The PDK used here is IHP SG13G2 with a modified .lib file: the timing, capacitance and power values were changed, while the .lef, .gds and wire RC files are unchanged. All results below are for the modified .lib, and differ from what the original PDK gives.

[src/rtl/store_buffer.sv]
`ifndef WORD_LEN
`define WORD_LEN 32
`endif

// Store buffer: DEPTH-entry FIFO of core stores drained to memory with load forwarding; SB_COALESCE_EN merges repeat stores.
// Latency: a store forwards to loads from the next cycle, mem_req rises the edge after enqueue, ddin is combinational.
// Backpressure: none toward the core; a store arriving full with no drain that cycle is dropped and sets sticky overflow.
module store_buffer #(
    parameter int DEPTH = 4,
    parameter int AW    = `WORD_LEN
) (
    input  logic                 clk,
    input  logic                 rst,
    input  logic [AW-1:0]        daddr,
    input  logic                 dwr,
    input  logic [`WORD_LEN-1:0] ddout,
    output logic [`WORD_LEN-1:0] ddin,
    output logic                 sb_full,
    output logic                 sb_empty,
    output logic                 overflow,
    output logic                 mem_req,
    output logic [AW-1:0]        mem_addr,
    output logic [`WORD_LEN-1:0] mem_wdata,
    input  logic                 mem_ack,
    input  logic [`WORD_LEN-1:0] mem_rdata
);
    localparam int          PW       = $clog2(DEPTH);
    localparam logic [PW:0] FULL_CNT = (PW+1)'(DEPTH);
    localparam logic [PW:0] ONE_CNT  = (PW+1)'(1);

    typedef enum logic {IDLE, REQ} state_t;
    state_t state_q, state_d;

    logic [AW-1:0]        addr_q [DEPTH];
    logic [`WORD_LEN-1:0] data_q [DEPTH];
    logic [PW-1:0]        head_q, tail_q;
    logic [PW:0]          count_q;
    logic                 overflow_q;

    logic [PW-1:0]        slot [DEPTH];
    logic [DEPTH-1:0]     ent_hit;
    logic                 pop, enq, drop, coal_hit;

    // slot[i] is the i-th oldest entry; ent_hit flags valid entries matching the core address
    always_comb begin
        for (int i = 0; i < DEPTH; i++) begin
            slot[i]    = head_q + PW'(i);
            ent_hit[i] = ((PW+1)'(i) < count_q) && (addr_q[head_q + PW'(i)] == daddr);
        end
    end

    // Newest match wins; uses pre-edge state so a same-cycle store or pop does not affect it
    always_comb begin
        ddin = mem_rdata;
        for (int i = 0; i < DEPTH; i++) begin
            if (ent_hit[i]) begin
                ddin = data_q[slot[i]];
            end
        end
    end

`ifdef SB_COALESCE_EN
    logic [PW-1:0] coal_idx;

    // The head is skipped because it may already be in flight to memory
    always_comb begin
        coal_hit = 1'b0;
        coal_idx = tail_q;
        for (int i = 1; i < DEPTH; i++) begin
            if (ent_hit[i]) begin
                coal_hit = dwr;
                coal_idx = slot[i];
            end
        end
    end
`else
    assign coal_hit = 1'b0;
`endif

    assign pop  = (state_q == REQ) && mem_ack;
    assign enq  = dwr && !coal_hit && ((count_q != FULL_CNT) || pop);
    assign drop = dwr && !coal_hit && (count_q == FULL_CNT) && !pop;

    always_comb begin
        state_d = state_q;
        mem_req = 1'b0;
        case (state_q)
            IDLE: begin
                if (count_q != '0) begin
                    state_d = REQ;
                end
            end
            REQ: begin
                mem_req = 1'b1;
                if (pop && !enq && (count_q == ONE_CNT)) begin
                    state_d = IDLE;
                end
            end
            default: state_d = IDLE;
        endcase
    end

    always_ff @(posedge clk or negedge rst) begin
        if (!rst) begin
            state_q    <= IDLE;
            head_q     <= '0;
            tail_q     <= '0;
            count_q    <= '0;
            overflow_q <= 1'b0;
        end else begin
            state_q <= state_d;
            if (enq) begin
                tail_q <= tail_q + 1'b1;
            end
            if (pop) begin
                head_q <= head_q + 1'b1;
            end
            case ({enq, pop})
                2'b10:   count_q <= count_q + 1'b1;
                2'b01:   count_q <= count_q - 1'b1;
                default: count_q <= count_q;
            endcase
            if (drop) begin
                overflow_q <= 1'b1;
            end
        end
    end

    // Payload is never reset; validity comes solely from count_q
    always_ff @(posedge clk) begin
        if (enq) begin
            addr_q[tail_q] <= daddr;
            data_q[tail_q] <= ddout;
        end
`ifdef SB_COALESCE_EN
        else if (coal_hit) begin
            data_q[coal_idx] <= ddout;
        end
`endif
    end

    assign mem_addr  = addr_q[head_q];
    assign mem_wdata = data_q[head_q];
    assign sb_full   = (count_q == FULL_CNT);
    assign sb_empty  = (count_q == '0);
    assign overflow  = overflow_q;

endmodule

[config.mk]
export PLATFORM = ihp-sg13g2
export DESIGN_NAME = store_buffer
export DESIGN_NICKNAME = d
export VERILOG_FILES = /design/src/rtl/store_buffer.sv
export SDC_FILE = /design/constraint.sdc
export NUM_CORES = 1
export LEC_CHECK = 0
export ABC_CLOCK_PERIOD_IN_PS = 6590
export BUFFER_PORTS_ARGS = -buffer_cell sg13g2_buf_1
export CAP_MARGIN = 0
export CELL_PAD_IN_SITES_DETAIL_PLACEMENT = 1
export CELL_PAD_IN_SITES_GLOBAL_PLACEMENT = 2
export CORE_MARGIN = 20
export CORE_UTILIZATION = 45
export DETAILED_ROUTE_END_ITERATION = 16
export GPL_ROUTABILITY_DRIVEN = 0
export LIB_FILES = /design/modified/sg13g2_stdcell_typ_1p20V_25C.lib
export PLACE_DENSITY_LB_ADDON = 0.3
export SYNTH_ARGS = -nofsm -noshare
export SYNTH_HDL_FRONTEND = slang
export SYNTH_SLANG_ARGS = --single-unit
[constraint.sdc]
create_clock -name clk -period 6.59 [get_ports clk]
set_clock_uncertainty 0.1 [all_clocks]
set_input_delay 0.659 -clock clk [delete_from_list [all_inputs] [get_ports clk]]
set_output_delay 0.659 -clock clk [all_outputs]
set_load 0.005 [all_outputs]
[ihp-sg13g2_excerpts/config.mk]
# From ihp-sg13g2/config.mk (excerpt)
# A value set with ?= is a default, which the design's own settings replace.
export DONT_USE_CELLS += \
sg13g2_lgcp_1 \
sg13g2_sighold \
sg13g2_slgcp_1 \
sg13g2_dfrbp_2
export IO_PLACER_V ?= Metal2
export IO_PLACER_H ?= Metal3
export MIN_ROUTING_LAYER    ?= Metal2
export MAX_ROUTING_LAYER    ?= Metal5
[ihp-sg13g2_excerpts/tech.lef]
# From ihp-sg13g2/lef/sg13g2_tech.lef (excerpt)
LAYER Metal2
  TYPE ROUTING ;
  DIRECTION VERTICAL ;
  PITCH 0.48 ;
  WIDTH 0.20 ;
END Metal2
LAYER Metal3
  TYPE ROUTING ;
  DIRECTION HORIZONTAL ;
  PITCH 0.42 ;
  WIDTH 0.20 ;
END Metal3
LAYER Metal4
  TYPE ROUTING ;
  DIRECTION VERTICAL ;
  PITCH 0.48 ;
  WIDTH 0.20 ;
END Metal4
LAYER Metal5
  TYPE ROUTING ;
  DIRECTION HORIZONTAL ;
  PITCH 0.42 ;
  WIDTH 0.20 ;
END Metal5
# From ihp-sg13g2/lef/sg13g2_stdcell.lef (excerpt)
SITE CoreSite
  CLASS CORE ;
  SIZE 0.48 BY 3.78 ;
END CoreSite
[ihp-sg13g2_excerpts/setRC.tcl]
# From ihp-sg13g2/setRC.tcl (excerpt)
# kohm/um and pF/um, for estimates until the routed wires are extracted.
set_layer_rc -layer Metal2 -resistance 2.53519E-03 -capacitance 1.69121E-04
set_layer_rc -layer Metal3 -resistance 1.54329E-03 -capacitance 1.82832E-04
set_layer_rc -layer Metal4 -resistance 6.31424E-04 -capacitance 1.66454E-04
set_layer_rc -layer Metal5 -resistance 6.84051E-04 -capacitance 8.57431E-05
set_wire_rc -signal -resistance 2.07259E-03 -capacitance 1.73072E-04
set_wire_rc -clock -resistance 2.48603E-03 -capacitance 1.44812E-04
[ihp-sg13g2_excerpts/modified/cells.lib]
/* Modified .lib (not the original IHP SG13G2 values) */
/* An excerpt, not the whole library; the values are the modified ones that the flow read. It holds,
   for a selection of cell families, the type with the most total area after synthesis of run 1. It
   also covers part of the worst setup path after synthesis of run 1. Some of that path's arcs have
   their delay table, with only the index points near the path's slews and loads. Further tables are
   examples, with their first few index points only. Other cells, attributes and tables are omitted.
   */
/* /design/modified/sg13g2_stdcell_typ_1p20V_25C.lib (modified) */
library (sg13g2_stdcell_typ_1p20V_25C) {
  delay_model : table_lookup;
  capacitive_load_unit (1,pf);
  leakage_power_unit : "1pW";
  time_unit : "1ns";
  voltage_unit : "1V";
  input_threshold_pct_fall : 50;
  input_threshold_pct_rise : 50;
  nom_voltage : 1.2;
  output_threshold_pct_fall : 50;
  output_threshold_pct_rise : 50;
  slew_lower_threshold_pct_fall : 20;
  slew_lower_threshold_pct_rise : 20;
  slew_upper_threshold_pct_fall : 80;
  slew_upper_threshold_pct_rise : 80;
  power_lut_template (POWER_7x7ds1) {
    variable_1 : input_transition_time;
    variable_2 : total_output_net_capacitance;
  }
  lu_table_template (TIMING_DELAY_7x7ds1) {
    variable_1 : input_net_transition;
    variable_2 : total_output_net_capacitance;
  }
  power_lut_template (passive_POWER_7x1ds1) {
    variable_1 : input_transition_time;
  }
  cell (sg13g2_a21oi_2) {
    area : 14.5152;
    pin (Y) {
      direction : "output";
      function : "!((A1*A2)+B1)";
      timing () {
        related_pin : "A1";
        timing_sense : negative_unate;
        timing_type : combinational;
        cell_rise (TIMING_DELAY_7x7ds1) {
          index_1 ("0.0186, 0.0966");
          index_2 ("0.001, 0.0468");
          values ( \
            "0.059338, 0.248143", \
            "0.0935441, 0.293141" \
          );
        }
      }
    }
    pin (A1) {
      direction : "input";
      capacitance : 0.00604556;
    }
    pin (A2) {
      direction : "input";
      capacitance : 0.00632349;
    }
    pin (B1) {
      direction : "input";
      capacitance : 0.00586571;
    }
  }
  cell (sg13g2_a221oi_1) {
    area : 14.5152;
    cell_leakage_power : 336.233;
    pin (Y) {
      direction : "output";
      function : "!((A1*A2)+(B1*B2)+C1)";
    }
    pin (A1) {
      direction : "input";
      capacitance : 0.00308521;
    }
    pin (A2) {
      direction : "input";
      capacitance : 0.00312257;
    }
    pin (B1) {
      direction : "input";
      capacitance : 0.00304151;
    }
    pin (B2) {
      direction : "input";
      capacitance : 0.00314141;
    }
    pin (C1) {
      direction : "input";
      capacitance : 0.00297014;
    }
  }
  cell (sg13g2_and2_1) {
    area : 9.072;
    pin (X) {
      direction : "output";
      function : "(A*B)";
      timing () {
        related_pin : "A";
        timing_sense : positive_unate;
        timing_type : combinational;
        cell_rise (TIMING_DELAY_7x7ds1) {
          index_1 ("0.0966, 0.174, 0.3294, 0.6408");
          index_2 ("0.001, 0.0234");
          values ( \
            "0.0896234, 0.153103", \
            "0.108846, 0.173077", \
            "0.136014, 0.2029", \
            "0.17224, 0.245735" \
          );
        }
      }
    }
    pin (A) {
      direction : "input";
      capacitance : 0.00231373;
    }
    pin (B) {
      direction : "input";
      capacitance : 0.00230787;
    }
  }
  cell (sg13g2_and3_1) {
    area : 12.7008;
    cell_leakage_power : 167.195;
    pin (X) {
      direction : "output";
      function : "(A*B*C)";
    }
    pin (A) {
      direction : "input";
      capacitance : 0.00230751;
    }
    pin (B) {
      direction : "input";
      capacitance : 0.00228811;
    }
    pin (C) {
      direction : "input";
      capacitance : 0.00229546;
    }
  }
  cell (sg13g2_buf_1) {
    area : 7.2576;
    cell_leakage_power : 233.872;
    pin (X) {
      direction : "output";
      function : "A";
      internal_power () {
        related_pin : "A";
        rise_power (POWER_7x7ds1) {
          index_1 ("0.0186, 0.0966");
          index_2 ("0.001, 0.0234, 0.039");
          values ( \
            "0.00965737, 0.0103503, 0.0103325", \
            "0.00919875, 0.0097667, 0.00989649" \
          );
        }
      }
    }
    pin (A) {
      direction : "input";
      capacitance : 0.00235393;
    }
  }
  cell (sg13g2_buf_8) {
    area : 23.5872;
    pin (X) {
      direction : "output";
      function : "A";
      timing () {
        related_pin : "A";
        timing_sense : positive_unate;
        timing_type : combinational;
        cell_fall (TIMING_DELAY_7x7ds1) {
          index_1 ("0.0186, 0.0966");
          index_2 ("0.001, 0.1872");
          values ( \
            "0.0769098, 0.156872", \
            "0.122242, 0.20368" \
          );
        }
      }
    }
    pin (A) {
      direction : "input";
      capacitance : 0.00890841;
    }
  }
  cell (sg13g2_dfrbpq_1) {
    area : 48.9888;
    cell_leakage_power : 617.724;
    pin (Q) {
      direction : "output";
      function : "IQ";
      timing () {
        related_pin : "CLK";
        timing_sense : non_unate;
        timing_type : rising_edge;
        cell_rise (TIMING_DELAY_7x7ds1) {
          index_1 ("0.0186, 0.0966, 0.174");
          index_2 ("0.001, 0.0234, 0.039");
          values ( \
            "0.117234, 0.166167, 0.198654", \
            "0.145412, 0.194776, 0.227351", \
            "0.164664, 0.213938, 0.246503" \
          );
        }
      }
    }
    pin (CLK) {
      direction : "input";
      capacitance : 0.00362828;
      internal_power () {
        rise_power (passive_POWER_7x1ds1) {
          index_1 ("0.0186, 0.0966, 0.174");
          values ( \
            "0.0167911, 0.016204, 0.0162441" \
          );
        }
      }
    }
    pin (D) {
      direction : "input";
      capacitance : 0.0018597;
    }
    pin (RESET_B) {
      direction : "input";
      capacitance : 0.00666352;
    }
    ff (IQ,IQN) {
      clear : "RESET_B'";
      clocked_on : "CLK";
      next_state : "D";
    }
  }
  cell (sg13g2_inv_1) {
    area : 5.4432;
    cell_leakage_power : 104.585;
    pin (Y) {
      direction : "output";
      function : "!(A)";
      timing () {
        related_pin : "A";
        timing_sense : negative_unate;
        timing_type : combinational;
        cell_fall (TIMING_DELAY_7x7ds1) {
          index_1 ("0.0966, 0.174");
          index_2 ("0.001, 0.0234, 0.039");
          values ( \
            "0.0305568, 0.0907445, 0.119721", \
            "0.0388132, 0.116959, 0.151052" \
          );
        }
      }
    }
    pin (A) {
      direction : "input";
      capacitance : 0.00329757;
    }
  }
  cell (sg13g2_mux4_1) {
    area : 38.1024;
    cell_leakage_power : 916.001;
    pin (X) {
      direction : "output";
      function : "(A0*(!S0*!S1))+(A1*(S0*!S1))+(A2*(!S0*S1))+(A3*(S0*S1))";
      timing () {
        related_pin : "A0";
        timing_sense : positive_unate;
        timing_type : combinational;
        cell_rise (TIMING_DELAY_7x7ds1) {
          index_1 ("0.0186, 0.0966");
          index_2 ("0.001, 0.0234");
          values ( \
            "0.111369, 0.175912", \
            "0.138061, 0.202713" \
          );
        }
      }
      internal_power () {
        related_pin : "S1";
        rise_power (POWER_7x7ds1) {
          index_1 ("0.0186, 0.0966, 0.174");
          index_2 ("0.001, 0.0234, 0.039");
          values ( \
            "0.0132369, 0.0137695, 0.0138508", \
            "0.0137592, 0.0144042, 0.0144466", \
            "0.0142432, 0.0147311, 0.0148593" \
          );
        }
      }
    }
    pin (A0) {
      direction : "input";
      capacitance : 0.00345018;
    }
    pin (A1) {
      direction : "input";
      capacitance : 0.00342208;
    }
    pin (A2) {
      direction : "input";
      capacitance : 0.0034485;
    }
    pin (A3) {
      direction : "input";
      capacitance : 0.00352508;
    }
    pin (S0) {
      direction : "input";
      capacitance : 0.0102285;
    }
    pin (S1) {
      direction : "input";
      capacitance : 0.00622238;
    }
  }
  cell (sg13g2_nand4_1) {
    area : 10.8864;
    cell_leakage_power : 182.228;
    pin (Y) {
      direction : "output";
      function : "!(A*B*C*D)";
      timing () {
        related_pin : "D";
        timing_sense : negative_unate;
        timing_type : combinational;
        cell_fall (TIMING_DELAY_7x7ds1) {
          index_1 ("0.0186, 0.0966");
          index_2 ("0.001, 0.0234");
          values ( \
            "0.0812972, 0.255672", \
            "0.106618, 0.284185" \
          );
        }
      }
    }
    pin (A) {
      direction : "input";
      capacitance : 0.00384718;
    }
    pin (B) {
      direction : "input";
      capacitance : 0.00403386;
    }
    pin (C) {
      direction : "input";
      capacitance : 0.00405895;
    }
    pin (D) {
      direction : "input";
      capacitance : 0.00401912;
    }
  }
  cell (sg13g2_nor2_1) {
    area : 7.2576;
    cell_leakage_power : 137.653;
    pin (Y) {
      direction : "output";
      function : "!(A+B)";
      timing () {
        related_pin : "A";
        timing_sense : negative_unate;
        timing_type : combinational;
        cell_rise (TIMING_DELAY_7x7ds1) {
          index_1 ("0.0186, 0.0966");
          index_2 ("0.001, 0.0234, 0.039");
          values ( \
            "0.0310414, 0.127959, 0.194395", \
            "0.0485518, 0.15099, 0.21765" \
          );
        }
      }
    }
    pin (A) {
      direction : "input";
      capacitance : 0.003588;
    }
    pin (B) {
      direction : "input";
      capacitance : 0.00344449;
    }
  }
  cell (sg13g2_o21ai_1) {
    area : 9.072;
    cell_leakage_power : 179.829;
    pin (Y) {
      direction : "output";
      function : "!((A1+A2)*B1)";
      timing () {
        related_pin : "A1";
        timing_sense : negative_unate;
        timing_type : combinational;
        cell_fall (TIMING_DELAY_7x7ds1) {
          index_1 ("0.0186, 0.0966, 0.174");
          index_2 ("0.001, 0.0234");
          values ( \
            "0.0620992, 0.189455", \
            "0.0981043, 0.236584", \
            "0.120447, 0.276439" \
          );
        }
      }
    }
    pin (A1) {
      direction : "input";
      capacitance : 0.00306811;
    }
    pin (A2) {
      direction : "input";
      capacitance : 0.00303995;
    }
    pin (B1) {
      direction : "input";
      capacitance : 0.00292076;
    }
  }
  cell (sg13g2_or4_1) {
    area : 14.5152;
    cell_leakage_power : 187.405;
    pin (X) {
      direction : "output";
      function : "(A+B+C+D)";
      timing () {
        related_pin : "A";
        timing_sense : positive_unate;
        timing_type : combinational;
        cell_rise (TIMING_DELAY_7x7ds1) {
          index_1 ("0.0186, 0.0966");
          index_2 ("0.001, 0.0234");
          values ( \
            "0.0587685, 0.119356", \
            "0.0962481, 0.156703" \
          );
        }
      }
    }
    pin (A) {
      direction : "input";
      capacitance : 0.00245846;
    }
    pin (B) {
      direction : "input";
      capacitance : 0.00237229;
    }
    pin (C) {
      direction : "input";
      capacitance : 0.00234117;
    }
    pin (D) {
      direction : "input";
      capacitance : 0.00226318;
    }
  }
  cell (sg13g2_tiehi) {
    area : 7.2576;
    cell_leakage_power : 63.292;
    pin (L_HI) {
      direction : "output";
      function : "1";
    }
  }
  cell (sg13g2_xnor2_1) {
    area : 14.5152;
    cell_leakage_power : 204.505;
    pin (Y) {
      direction : "output";
      function : "!(A^B)";
      timing () {
        related_pin : "A";
        timing_sense : non_unate;
        timing_type : combinational;
        cell_rise (TIMING_DELAY_7x7ds1) {
          index_1 ("0.0186, 0.0966, 0.174");
          index_2 ("0.001, 0.0234");
          values ( \
            "0.0462367, 0.158453", \
            "0.0696471, 0.185796", \
            "0.0841901, 0.209412" \
          );
        }
      }
    }
    pin (A) {
      direction : "input";
      capacitance : 0.00713967;
    }
    pin (B) {
      direction : "input";
      capacitance : 0.00646215;
    }
  }
}
The following results are with the modified .lib, not the original.
Word level (Yosys, flattened, before mapping)

Memories as Yosys holds them, arrays and structs flattened.
Cells that the tools add are included.

Input bits: 100
Output and inout port bits: 100
Memories: 2
Register bits after elaboration: 9
RAM bits: 256

Memories:

| name   | words | bits a word | rd ports | clocked after memory_dff | write ports | line | text |
|---|---|---|---|---|---|---|---|
| addr_q | 4     | 32          | 4        | 0                        | 1           | 34   | `logic [AW-1:0] addr_q [DEPTH];` |
| data_q | 4     | 32          | 4        | 0                        | 1           | 35   | `` logic [`WORD_LEN-1:0] data_q [DEPTH]; `` |

Bitwise gates (word level): 1
Mux-type cells: 11
Add/subtract/negate cells: 6
Reductions and logical operators: 16
Order comparisons: 4
Eq/ne operators: 9

Operator list:

| cell                  | number |
|---|---|
| $eq A32 B32 Y1        | 4 |
| $mux W32              | 4 |
| $logic_and A1 B1 Y1   | 10 |
| $lt A1 B3 Y1 const A  | 2 |
| $lt A2 B3 Y1 const A  | 2 |
| $pmux W3 S2           | 1 |
| $mux W1               | 5 |
| $add A2 B1 Y2 const B | 2 |
| $add A2 B2 Y2 const B | 2 |
| $add A3 B1 Y3 const B | 1 |
| $eq A3 B1 Y1 const B  | 1 |
| $eq A3 B3 Y1 const B  | 1 |
| $logic_not A3 Y1      | 1 |
| $ne A3 B3 Y1 const B  | 1 |
| $reduce_bool A3 Y1    | 1 |
| $sub A3 B1 Y3 const B | 1 |
| $eq A2 B1 Y1 const B  | 1 |
| $eq A2 B2 Y1 const B  | 1 |
| $logic_not A1 Y1      | 2 |
| $pmux W1 S2           | 1 |
| $reduce_bool A2 Y1    | 1 |
| $logic_or A1 B1 Y1    | 1 |
| $not A1 Y1            | 1 |

Longest topological paths before layout

Gate-level depths: netlist of run 1.

Depth in word-level cells: 8
Depth in mapped cells: 15
Mapped depth without buffers: 8

Worst setup path before layout of run 1

OpenSTA, ideal clock, no wires.

Kind: input to output
Start point: input port daddr[1]
End point: output port ddin[10]
Setup slack: 3.630 ns
Cell stages on the path: 11
Required time: 5.831 ns
Arrival time: 2.201 ns
Path through: buf_1 inv_1 a21oi_2 nand4_1 a221oi_1 and2_1 nand4_1 buf_4 buf_8 a221oi_1 o21ai_1

Longest elaborated chain between the ends: 6
Elaborated cells on any way between the ends: 12
Classes of those cells: eq/ne: 4; mux: 4; reduce/logical: 4

Ends and longest elaborated chain:

| item                  | line | text |
|---|---|---|
| from (decl)           | 14   | `input logic [AW-1:0] daddr,` |
| $eq A32 B32 Y1        | 48   | `ent_hit[i] = ((PW+1)'(i) < count_q) && (addr_q[head_q + PW'(i)] == daddr);` |
| $logic_and A1 B1 Y1   | 48   |  |
| $mux W32 (3 in a row) | 56   | `if (ent_hit[i]) begin` |
| $mux W32 (*)          | 56   |  |
| to (decl)             | 17   | `` output logic [`WORD_LEN-1:0] ddin, `` |

Mark *: on every way between the ends. The rest lies on a longest branch, timed or not.

Final worst setup path of run 1

Start point: register head_q[1]
End point: output port ddin[5]

Longest elaborated chain between the ends: 7
Elaborated cells on any way between the ends: 17
Classes of those cells: add/sub: 3; eq/ne: 4; mux: 4; reduce/logical: 4; memory: 2

Ends and longest elaborated chain:

| item                                                  | line   | text |
|---|---|---|
| from (decl)                                           | 36     | `logic [PW-1:0] head_q, tail_q;` |
| from (signal assigned)                                | 116    | `head_q <= head_q + 1'b1;` |
| $add A2 B1 Y2 or $mem_v2 Z4 W32 (tied branches)       | --     |  |
| $mem_v2 Z4 W32 or $eq A32 B32 Y1 (tied branches)      | --     |  |
| $eq A32 B32 Y1 or $logic_and A1 B1 Y1 (tied branches) | 48     |  |
| $logic_and A1 B1 Y1 or $mux W32 (tied branches)       | 48, 56 |  |
| $mux W32 (2 in a row)                                 | 56     |  |
| $mux W32 (*)                                          | 56     |  |

Marks and branches as above.

Use of the excerpt's cells after synthesis of run 1

Instances and area:

| cell type        | number | area (µm²) |
|---|---|---|
| dfrbpq_1         | 265    | 12,982.0 |
| mux4_1           | 189    | 7,201.4 |
| buf_1            | 266    | 1,930.5 |
| xnor2_1          | 100    | 1,451.5 |
| o21ai_1          | 121    | 1,097.7 |
| nand4_1          | 58     | 631.4 |
| a221oi_1         | 40     | 580.6 |
| nor2_1           | 79     | 573.4 |
| buf_8            | 24     | 566.1 |
| or4_1            | 34     | 493.5 |
| and3_1           | 36     | 457.2 |
| inv_1            | 69     | 375.6 |
| and2_1           | 11     | 99.8 |
| a21oi_2          | 1      | 14.5 |
| tiehi            | 1      | 7.3 |
| other types (19) | 725    | 9,909.4 |
| total            | 2,019  | 38,371.9 |

Cell delays on the worst setup path before layout of run 1

OpenSTA, ideal clock, no wires.

Kind: input to output
Input arrival: 0.6590 ns

Arc by arc:

| cell type | pins    | edge in and out | slew at the input (ns) | fanout | load capacitance (pF) | arc delay (ns) |
|---|---|---|---|---|---|---|
| buf_1     | A to X  | rise to rise    | 0.0000                 | 6      | 0.0319                | 0.1598 |
| inv_1     | A to Y  | rise to fall    | 0.1682                 | 7      | 0.0282                | 0.1254 |
| a21oi_2   | A1 to Y | fall to rise    | 0.0924                 | 1      | 0.0039                | 0.1042 |
| nand4_1   | A to Y  | rise to fall    | 0.0636                 | 1      | 0.0031                | 0.0874 |
| a221oi_1  | A2 to Y | fall to rise    | 0.0771                 | 2      | 0.0047                | 0.2422 |
| and2_1    | A to X  | rise to rise    | 0.1808                 | 1      | 0.0042                | 0.1192 |
| nand4_1   | D to Y  | rise to fall    | 0.0333                 | 1      | 0.0037                | 0.1071 |
| buf_4     | A to X  | fall to fall    | 0.0921                 | 5      | 0.0324                | 0.1461 |
| buf_8     | A to X  | fall to fall    | 0.0503                 | 10     | 0.0307                | 0.1082 |
| a221oi_1  | A2 to Y | fall to rise    | 0.0342                 | 1      | 0.0032                | 0.2000 |
| o21ai_1   | A1 to Y | rise to fall    | 0.1547                 | 1      | 0.0050                | 0.1420 |

Arrival time: 2.2005 ns
Required time: 5.8310 ns
Setup slack: 3.6305 ns

The following results are with the modified .lib, not the original.
==> results.py, run 1 <==
metrics = {
    "cts": {
        "clk_pin_slew_ns": 0.04,
        "clock-root-buffer": "buf_16",
        "ctsResizeCount": 0,
        "ctsHoldBuffers": 0,
        "cts_setup_buffers": 0,
        "cts_inserted_buffers": 43,
        "cts.path.max_buffers": 3,
        "tritoncts": "done",
        "cts_sinks": 265,
        "htree_levels": 3,
        "clk_latency_ns": 0.35,
    },
    "routing": {
        "drt_iter0_markers": 887,
        "wire_per_inst_um": 39.50,
        "first_pass_iters": 4,
        "drc_errors": 0,
        "ant_nets": 0,
        "drt-vias-per-instance": 6.994,
        "via_count": 16470,
        "finalWirelength_mm": 92.99,
    },
    "grt": {
        "grt_util_metal3_pct": 17.14,
        "busiest_layer": "Metal2",
        "grt_pass1_vias": 17670,
        "grt_pass1_wl_mm": 138.8,
        "use_metal4_pct": 0.1954,
        "antenna_found_initial": 0,
        "grt_usage_pct": 10.79,
        "metal2_usage_pct": 26.81,
        "grt.overflow.total": 0,
        "grt_max_degree": 9,
    },
    "sta": {
        "rsz0062_at_grt": "no",
        "worstMarginPinSlew_ns": 0.8575,
        "finalCritPeriodShare_pct": 77.10,
        "hold_ws_ns": 0.1492,
        "fin_tns_setup_ns": 0,
        "min_period_ns": 5.081,
        "slew_headroom_pct": 65.80,
        "drv_fanout": 0,
        "drv_slew": 0,
        "hold_viol": 0,
        "setup_violations": 0,
        "fmax_mhz": 196.8,
    },
    "setup_path": {
        "r2r_setup_slack_ns": 3.68,
        "required_ns": 5.83,
        "cp-end-kind": "primary output",
        "r2r_cells": 14,
        "regToRegEndpoint": "addr_q[1][5]",
        "cp-start-kind": "register",
        "rr_startpoint": "count_q[0]",
        "arrival_ns": 4.32,
        "crit_fanout": 8,
        "crit_type": "register to primary output",
    },
    "run": {
        "cap_violations": 0,
    },
    "placement": {
        "dpl_cell_area_um2": 39710,
        "hpwl_mm": 75.08,
        "place_inst": 2303,
        "port-buffer-count": 199,
    },
    "synth": {
        "synthTopCellsByCount": "mux2_1, buf_1, dfrbpq_1, mux4_1, o21ai_1",
        "yosys_most_used_dff": "dfrbpq_1",
        "yosys-top-cells-area": "dfrbpq_1, mux4_1, mux2_1, buf_1, xnor2_1",
        "syn_inst": 2019,
        "yosys.area.top_type": "dfrbpq_1",
        "ys_ff_latch": 265,
        "synth_cell_types": 34,
        "synth_most_common_cell": "mux2_1",
        "yosysSeqAreaShare_pct": 33.83,
        "yosys_warnings": 1,
        "syn_area_um2": 38370,
        "synth.avg_cell_area_um2": 19.01,
        "synth_top_area_share_pct": 33.83,
    },
    "worst_hold_path": {
        "hp-start": "tail_q[0]",
        "min_path_cells": 1,
        "hp-class": "register to register",
        "min_to": "tail_q[0]",
    },
    "die": {
        "die_x_um": 332.0,
        "start_util_pct": 45.77,
        "ioPinCount": 200,
        "num_rows": 76,
        "n_tap_cell": 0,
        "die_y_um": 332.0,
        "core_um2": 83840,
        "die-area_um2": 110200,
    },
    "layout": {
        "num_antenna_cells": 0,
        "fin_cells": 2354,
        "fillCellCount": 5334,
        "fin_nets": 2448,
        "area_growth_pct": 9.367,
        "drive_above_1_share_pct": 2.379,
        "final_cell_area_um2": 41970,
    },
    "power_and_ir_drop": {
        "powerDensity_nw_per_um2": 374.3,
        "vdd_drop_max_uv": 5468,
        "p_leak_nw": 3263,
        "power_mw": 15.71,
    },
    "status": {
        "outcome": "finished, final reports clean",
    },
}
## worst max path at each step
stage | cells past startpoint | end | from | slack, ns
final | 16 | ddin[5] | head_q[1] | 1.51
after global routing | 15 | ddin[1] | head_q[1] | 1.14
after CTS | 15 | ddin[1] | head_q[1] | 1.45
after detailed placement | 15 | ddin[0] | head_q[1] | 1.89
after global placement | 15 | ddin[3] | head_q[1] | 2.00
after floorplan | 11 | ddin[10] | daddr[1] | 3.63
## sequential cells by signal, indices dropped and copies added (netlist names)
| register | flops |
|---|---|
| state_q | 1 |
| count_q | 3 |
| tail_q | 2 |
| addr_q | 128 |
| overflow | 1 |
| data_q | 128 |
| head_q | 2 |
## report_power, final
group          switching, mW  internal (mW)
combinational           2.58           4.97
clock                  0.609           1.84
sequential             0.726           4.99
total                   3.91           11.8
## logic make-up (layout without fill, tap and decap cells)
| kind of cell | count (synthesis) | count (layout) | synth area share, % |
|---|---|---|---|
| simple gates | 430 | 430 | 10.95 |
| xor+xnor | 112 | 112 | 4.237 |
| flops | 265 | 265 | 33.83 |
| compound gates | 224 | 224 | 6.027 |
| mux | 524 | 524 | 34.61 |
| buf+inv | 463 | 543 | 10.33 |
| other cells | 1 | 256 | 0.01891 |
## per-layer routing
layer	part of all wire (%)	wire, µm
Metal5	0	0
Metal4	2.3	2160
Metal3	44	41190
Metal2	53	49640
## layout by cell type (no fill, tap or decap), types with 3 or more instances in the layout
| cell type | Yosys | final |
|---|---|---|
| buf_1 | 266 | 419 |
| mux2_1 | 335 | 335 |
| buf_2 | 87 | 3 |
| nand4_1 | 58 | 58 |
| and3_1 | 36 | 36 |
| and2_1 | 11 | 11 |
| tiehi | 1 | 256 |
| mux4_1 | 189 | 189 |
| and4_1 | 9 | 9 |
| nor2b_1 | 9 | 9 |
| o21ai_1 | 121 | 121 |
| nor2_1 | 79 | 79 |
| a221oi_1 | 40 | 40 |
| nand3_1 | 43 | 43 |
| nor3_1 | 10 | 10 |
| inv_1 | 69 | 69 |
| a22oi_1 | 22 | 22 |
| or2_1 | 12 | 12 |
| nor4_1 | 49 | 49 |
| xnor2_1 | 100 | 100 |
| or4_1 | 34 | 34 |
| xor2_1 | 12 | 12 |
| buf_16 | 2 | 49 |
| a21oi_1 | 35 | 35 |
| nand2_1 | 69 | 69 |
| nand2b_1 | 8 | 8 |
| dfrbpq_1 | 265 | 265 |
| a21o_1 | 5 | 5 |
## final cells by class
| type | instances | area, µm² | share of cell area, % |
|---|---|---|---|
| clock inverters | 1 | 18.14 | 0.04323 |
| clock buffers | 50 | 2237 | 5.331 |
| flip-flops and latches | 265 | 12980 | 30.93 |
| multi-input cells | 1290 | 21420 | 51.04 |
| repair buffers | 422 | 3068 | 7.311 |
| inverters | 70 | 382.8 | 0.9122 |
| tie cells | 256 | 1858 | 4.427 |
## metrics by stage
step / setup slack (ns) / utilization (%)
floorplan: 3.630 / -
global placement: 1.995 / 47.37
detailed placement: 1.890 / 47.37
CTS: 1.453 / 50.06
global route: 1.140 / 50.06
finish: 1.509 / 50.06
## critical path, cell delays in order (launching register included)
cell      delay (ns)
dfrbpq_1        0.20
buf_1           0.27
buf_1           0.31
buf_1           0.33
buf_1           0.28
mux2_1          0.18
xor2_1          0.09
nor4_1          0.21
a22oi_1         0.52
inv_1           0.08
and4_1          0.26
buf_1           0.22
buf_1           0.31
buf_1           0.30
o21ai_1         0.17
o21ai_1         0.09
buf_1           0.14
Power figures use the tool's default switching activity.
==> inputs of run 2 (changes only) <==
--- a/config.mk
+++ b/config.mk
@@ -5,13 +5,13 @@
 export SDC_FILE = /design/constraint.sdc
 export NUM_CORES = 1
 export LEC_CHECK = 0
-export ABC_CLOCK_PERIOD_IN_PS = 6590
+export ABC_CLOCK_PERIOD_IN_PS = 4800
 export BUFFER_PORTS_ARGS = -buffer_cell sg13g2_buf_1
 export CAP_MARGIN = 0
 export CELL_PAD_IN_SITES_DETAIL_PLACEMENT = 1
 export CELL_PAD_IN_SITES_GLOBAL_PLACEMENT = 2
 export CORE_MARGIN = 20
-export CORE_UTILIZATION = 45
+export CORE_UTILIZATION = 43
 export DETAILED_ROUTE_END_ITERATION = 16
 export GPL_ROUTABILITY_DRIVEN = 0
 export LIB_FILES = /design/modified/sg13g2_stdcell_typ_1p20V_25C.lib
==> constraint.sdc (replaced) <==
create_clock -name clk -period 4.8 [get_ports clk]
set_clock_uncertainty 0.1 [all_clocks]
set_input_delay 0.48 -clock clk [delete_from_list [all_inputs] [get_ports clk]]
set_output_delay 0.48 -clock clk [all_outputs]
set_load 0.005 [all_outputs]
The following results are with the modified .lib, not the original.
==> run 2 against run 1 <==
  * Core utilization fell by 2.1 points
  * Critical path depth fell by 3
  * Final cell count rose by 0.85%
  * Clock power rose by 37%
  * Non-clock buffer count rose by 20
  * Sequential share of layout area fell by 0.16 points
  * Worst hold slack got worse by 0.0023 ns
  * Global-route usage fell by 0.18 points
  * Register-to-register slack got worse by 1.4 ns
  * Sequential power rose by 37%
  * Sequential cell count did not move
  * Highest routed layer unchanged
==> results.py, run 2 (synthesized netlist as in run 1, its figures left out) <==
metrics = {
    "sta": {
        "drv_fanout": 0,
        "worstMarginPinSlew_ns": 0.7750,
        "fmax_mhz": 225.0,
        "min_period_ns": 4.444,
        "drv_slew": 0,
        "hold_viol": 0,
        "rsz0062_at_grt": "no",
        "hold_ws_ns": 0.1469,
        "fin_tns_setup_ns": 0,
        "setup_violations": 0,
        "finalCritPeriodShare_pct": 92.59,
        "slew_headroom_pct": 69.09,
    },
    "worst_hold_path": {
        "hp-class": "register to register",
        "hp-start": "tail_q[0]",
        "min_path_cells": 1,
        "min_to": "tail_q[0]",
    },
    "grt": {
        "antenna_found_initial": 1,
        "grt_pass1_vias": 17690,
        "grt.overflow.total": 0,
        "grt_usage_pct": 10.62,
        "grt_max_degree": 9,
        "grt_pass1_wl_mm": 141.4,
    },
    "placement": {
        "port-buffer-count": 199,
        "hpwl_mm": 76.99,
    },
    "routing": {
        "via_count": 16560,
        "ant_nets": 0,
        "first_pass_iters": 5,
        "drc_errors": 0,
        "finalWirelength_mm": 95.35,
        "drt_iter0_markers": 943,
        "wire_per_inst_um": 40.16,
        "drt-vias-per-instance": 6.973,
    },
    "power_and_ir_drop": {
        "p_leak_nw": 3534,
        "switching_share_pct": 25.04,
        "p_int_mw": 16.24,
        "powerDensity_nw_per_um2": 513.7,
        "p_seq_share_pct": 36.2,
        "clkPwrFrac_pct": 15.5,
        "p_comb_share_pct": 48.3,
        "p_switching_mw": 5.426,
        "vdd_drop_max_uv": 6745,
    },
    "layout": {
        "area_growth_pct": 9.925,
        "fillCellCount": 5665,
        "drive_above_1_share_pct": 3.117,
        "layout_common_cells": "buf_1, mux2_1, dfrbpq_1, tiehi, mux4_1",
        "final_util_pct": 47.92,
        "reg.largest.list": "addr_q (128), data_q (128), count_q (3)",
        "num_antenna_cells": 0,
        "layout_commonest_cell": "buf_1",
        "fin_nets": 2468,
    },
    "setup_path": {
        "cp-end-kind": "primary output",
        "cp-start-kind": "register",
        "cp_slowest_stage_delay_ns": 0.48,
        "r2r_cells": 12,
        "cp.buffers_inverters": 8,
        "regToRegEndpoint": "data_q[0][25]",
        "crit_type": "register to primary output",
        "crit_chain": "buf_1, buf_1, buf_2, buf_1, buf_1, buf_1, buf_2, mux4_1, nor2_1, nand4_1, o21ai_1, o21ai_1, buf_1",
        "crit_fanout": 8,
        "arrival_ns": 3.86,
        "cp_top_family": "buffers and inverters",
        "slowest_stage": "buf_1",
        "required_ns": 4.22,
        "r2r_setup_slack_ns": 2.28,
        "cp_common_cell": "buf_1",
        "rr_startpoint": "count_q[0]",
    },
    "cts": {
        "clk_pin_slew_ns": 0.04,
        "cts_sinks": 265,
        "tritoncts": "done",
        "ctsHoldBuffers": 0,
        "htree_levels": 3,
        "cts.path.max_buffers": 3,
        "clk_latency_ns": 0.35,
        "cts_inserted_buffers": 43,
        "clock-root-buffer": "buf_16",
    },
    "die": {
        "ioPinCount": 200,
        "num_rows": 78,
        "die-area_um2": 114700,
        "die_x_um": 338.7,
        "core_um2": 88030,
        "start_util_pct": 43.59,
        "die_y_um": 338.7,
        "n_tap_cell": 0,
    },
    "run": {
        "cap_violations": 0,
    },
    "status": {
        "outcome": "finished, final reports clean",
    },
}
run 2: cell count changes in the layout (fill, tap and decap cells not counted), sizes merged:
cell,before,now
buf,472,492
run 2: through the flow:
stage	cells	cell area [µm²]	power, mW	worst slack [ns]
after floorplan	2274	40220	16.78	2.198
after global placement	2322	39920	18.11	0.7126
after detailed placement	2323	39920	18.32	0.5720
after CTS	2374	42180	21.71	0.1337
after global routing	2374	42180	22.43	0.03814
final	2374	42180	21.67	0.3556
run 2: worst max-delay path by stage:
stage	start	endpoint	slack [ns]	depth (start not counted)
2_1_floorplan	daddr[1]	ddin[10]	2.20	11
3_3_place_gp	head_q[0]	ddin[26]	0.71	13
3_5_place_dp	head_q[0]	ddin[27]	0.57	13
4_1_cts	head_q[0]	ddin[27]	0.13	13
5_1_grt	head_q[1]	ddin[19]	0.04	14
6_report	head_q[0]	ddin[27]	0.36	13
run 2: cell type report:
type	count	area [µm²]	area share [%]
multi-input cells	1290	21420	50.78
flip-flops and latches	265	12980	30.78
repair buffers	442	3282	7.781
clock buffers	50	2237	5.304
tie cells	256	1858	4.405
inverters	70	382.8	0.9076
clock inverters	1	18.14	0.04301
run 2: timing repair:
| action | 4_1_cts | 5_1_grt |
|---|---|---|
| setup buffers | 0 | 0 |
| endpoints found under the setup margin | 0 | 3 |
| gates resized for setup | 0 | 1 |
| endpoints found under the hold margin | 0 | 0 |
run 2: layer usage:
layer   wire, µm  up-vias  track usage (%)
Metal2     51810     8071            26.85
Metal4      2190        0           0.1467
Metal1         -     8183                -
Metal5         0        -                0
Metal3     41350      301            16.52
run 2: power by group through the flow:
stage | Combinational (mW) | Clock (mW) | Sequential, mW
floorplan | 9.69 | 0 | 7.09
global placement | 10.3 | 0 | 7.77
detailed placement | 10.5 | 0 | 7.87
CTS | 10.5 | 3.37 | 7.83
global route | 11.0 | 3.45 | 7.96
finish | 10.5 | 3.36 | 7.84
==> inputs of run 3 (changes only) <==
--- a/config.mk
+++ b/config.mk
@@ -6,13 +6,13 @@
 export NUM_CORES = 1
 export LEC_CHECK = 0
 export ABC_CLOCK_PERIOD_IN_PS = 4800
-export BUFFER_PORTS_ARGS = -buffer_cell sg13g2_buf_1
-export CAP_MARGIN = 0
+export CAP_MARGIN = 20
 export CELL_PAD_IN_SITES_DETAIL_PLACEMENT = 1
 export CELL_PAD_IN_SITES_GLOBAL_PLACEMENT = 2
 export CORE_MARGIN = 20
-export CORE_UTILIZATION = 43
+export CORE_UTILIZATION = 45
 export DETAILED_ROUTE_END_ITERATION = 16
+export DONT_BUFFER_PORTS = 1
 export GPL_ROUTABILITY_DRIVEN = 0
 export LIB_FILES = /design/modified/sg13g2_stdcell_typ_1p20V_25C.lib
 export PLACE_DENSITY_LB_ADDON = 0.3
==> constraint.sdc (replaced) <==
create_clock -name clk -period 4.8 [get_ports clk]
set_clock_uncertainty 0.1 [all_clocks]
set_input_delay 0.96 -clock clk [delete_from_list [all_inputs] [get_ports clk]]
set_output_delay 0.96 -clock clk [all_outputs]
set_load 0.005 [all_outputs]
The following results are with the modified .lib, not the original.
==> run 3 against run 2 <==
  * Non-clock buffer count shrank 183
  * Clock power about the same
  * Clock-buffer cell count did not move
  * Worst hold slack worse by 0.030 ns
==> results.py, run 3 (synthesized netlist as in run 1, its figures left out) <==
metrics = {
    "status": {
        "outcome": "finished, final reports clean",
    },
    "setup_path": {
        "crit_type": "register to primary output",
        "cp-start-kind": "register",
        "rr_startpoint": "count_q[0]",
        "arrival_ns": 3.50,
        "r2r_setup_slack_ns": 2.56,
        "cp-end-kind": "primary output",
        "crit_fanout": 8,
        "regToRegEndpoint": "data_q[0][22]",
        "r2r_cells": 11,
        "required_ns": 3.74,
    },
    "power_and_ir_drop": {
        "p_switching_mw": 5.286,
        "p_comb_share_pct": 47.5,
        "p_seq_share_pct": 36.7,
        "p_leak_nw": 3335,
        "clkPwrFrac_pct": 15.8,
        "p_int_mw": 16.05,
        "switching_share_pct": 24.77,
        "vdd_drop_max_uv": 5253,
        "powerDensity_nw_per_um2": 520.2,
    },
    "die": {
        "die-area_um2": 110200,
        "core_um2": 83840,
        "die_y_um": 332.0,
        "die_x_um": 332.0,
        "ioPinCount": 200,
        "start_util_pct": 45.77,
        "num_rows": 76,
        "n_tap_cell": 0,
    },
    "routing": {
        "ant_nets": 0,
        "wire_per_inst_um": 42.43,
        "drt_iter0_markers": 972,
        "drt-vias-per-instance": 7.224,
        "via_count": 15830,
        "first_pass_iters": 4,
        "finalWirelength_mm": 92.97,
        "drc_errors": 0,
    },
    "layout": {
        "layout_common_cells": "mux2_1, dfrbpq_1, tiehi, buf_1, mux4_1",
        "layout_commonest_cell": "mux2_1",
        "regArea_um2": 12980,
        "fin_cells": 2191,
        "final_cell_area_um2": 41020,
        "area_growth_pct": 6.889,
        "fin_nets": 2285,
        "num_antenna_cells": 0,
        "fillCellCount": 5276,
        "reg.largest.list": "addr_q (128), data_q (128), count_q (3)",
        "multi_input_area_um2": 21450,
        "drive_above_1_share_pct": 4.610,
    },
    "worst_hold_path": {
        "min_to": "count_q[0]",
        "hp-start": "count_q[0]",
        "hp-class": "register to register",
        "min_path_cells": 1,
    },
    "sta": {
        "hold_viol": 0,
        "worstMarginPinSlew_ns": 0.6186,
        "finalCritPeriodShare_pct": 94.93,
        "rsz0062_at_grt": "no",
        "min_period_ns": 4.557,
        "drv_fanout": 0,
        "fmax_mhz": 219.5,
        "fin_tns_setup_ns": 0,
        "setup_violations": 0,
        "slew_headroom_pct": 75.33,
        "drv_slew": 0,
        "hold_ws_ns": 0.1164,
        "setup_ws_ns": 0.2434,
    },
    "cts": {
        "clk_pin_slew_ns": 0.03,
        "htree_levels": 3,
        "cts.path.max_buffers": 3,
        "clock-root-buffer": "buf_16",
        "clk_latency_ns": 0.35,
        "cts_sinks": 265,
        "cts_inserted_buffers": 43,
        "tritoncts": "done",
    },
    "grt": {
        "antenna_found_initial": 0,
        "grt_pass1_vias": 16620,
        "grt_pass1_wl_mm": 135.5,
        "grt.overflow.total": 0,
        "grt_usage_pct": 10.68,
        "grt_max_degree": 13,
    },
    "placement": {
        "hpwl_mm": 74.83,
        "dpl_cell_area_um2": 38630,
        "place_ws_ns": 0.1522,
        "place_inst": 2137,
        "port-buffer-count": 0,
    },
    "run": {
        "cap_violations": 0,
    },
}
-- run 3: cell count changes in the layout (fill, tap and decap cells not counted), sizes merged --
cell | before | now
buf | 492 | 309
-- run 3: how the worst max path moves through the flow --
stage | start | endpoint
finish | head_q[0] | ddin[29]
global route | head_q[0] | ddin[4]
CTS | head_q[1] | ddin[4]
detailed placement | daddr[17] | ddin[4]
global placement | daddr[17] | ddin[3]
floorplan | daddr[1] | ddin[10]
-- run 3: power by group through the flow --
stage                     combinational [mW]  sequential (mW)  clock (mW)
after floorplan                         9.69             7.09           0
after global placement                  10.0             7.79           0
after detailed placement                10.1             7.88           0
after CTS                               10.1             7.83        3.38
after global routing                    10.7             7.97        3.46
final                                   10.1             7.84        3.36
-- run 3: through the flow --
stage / utilization (%) / power, mW
floorplan: - / 16.78
global placement: 46.08 / 17.79
detailed placement: 46.08 / 17.95
CTS: 48.81 / 21.35
global route: 48.92 / 22.08
finish: 48.92 / 21.34
-- run 3: metal layers --
| metal | vias up | wire length, µm | GRT usage, % |
|---|---|---|---|
| Metal2 | 7693 | 49080 | 26.16 |
| Metal1 | 7817 | - | - |
| Metal5 | - | 54 | 0 |
| Metal3 | 313 | 41580 | 17.25 |
| Metal4 | 5 | 2249 | 0.1801 |
-- run 3: area by class of cell --
type / instances / area share (%)
clock buffers: 50 / 5.454
clock inverters: 1 / 0.04424
inverters: 70 / 0.9334
multi-input cells: 1290 / 52.30
flip-flops and latches: 265 / 31.65
tie cells: 256 / 4.530
repair buffers: 259 / 5.092
-- run 3: timing repair --
| action | 4_1_cts | 5_1_grt |
|---|---|---|
| setup endpoints to repair | 8 | 13 |
| pin swaps | 3 | 4 |
| gates resized for setup | 12 | 17 |
| setup buffers | 0 | 3 |
| hold buffers | 0 | 0 |
-- run 3: worst max-delay path: stages, from the launching register on --
cell and delay (ns):
dfrbpq_1 0.27, buf_2 0.21, buf_1 0.23, buf_1 0.37
buf_1 0.41, buf_1 0.39, buf_1 0.45, mux4_1 0.30
and3_1 0.09, a221oi_1 0.20, o21ai_1 0.20
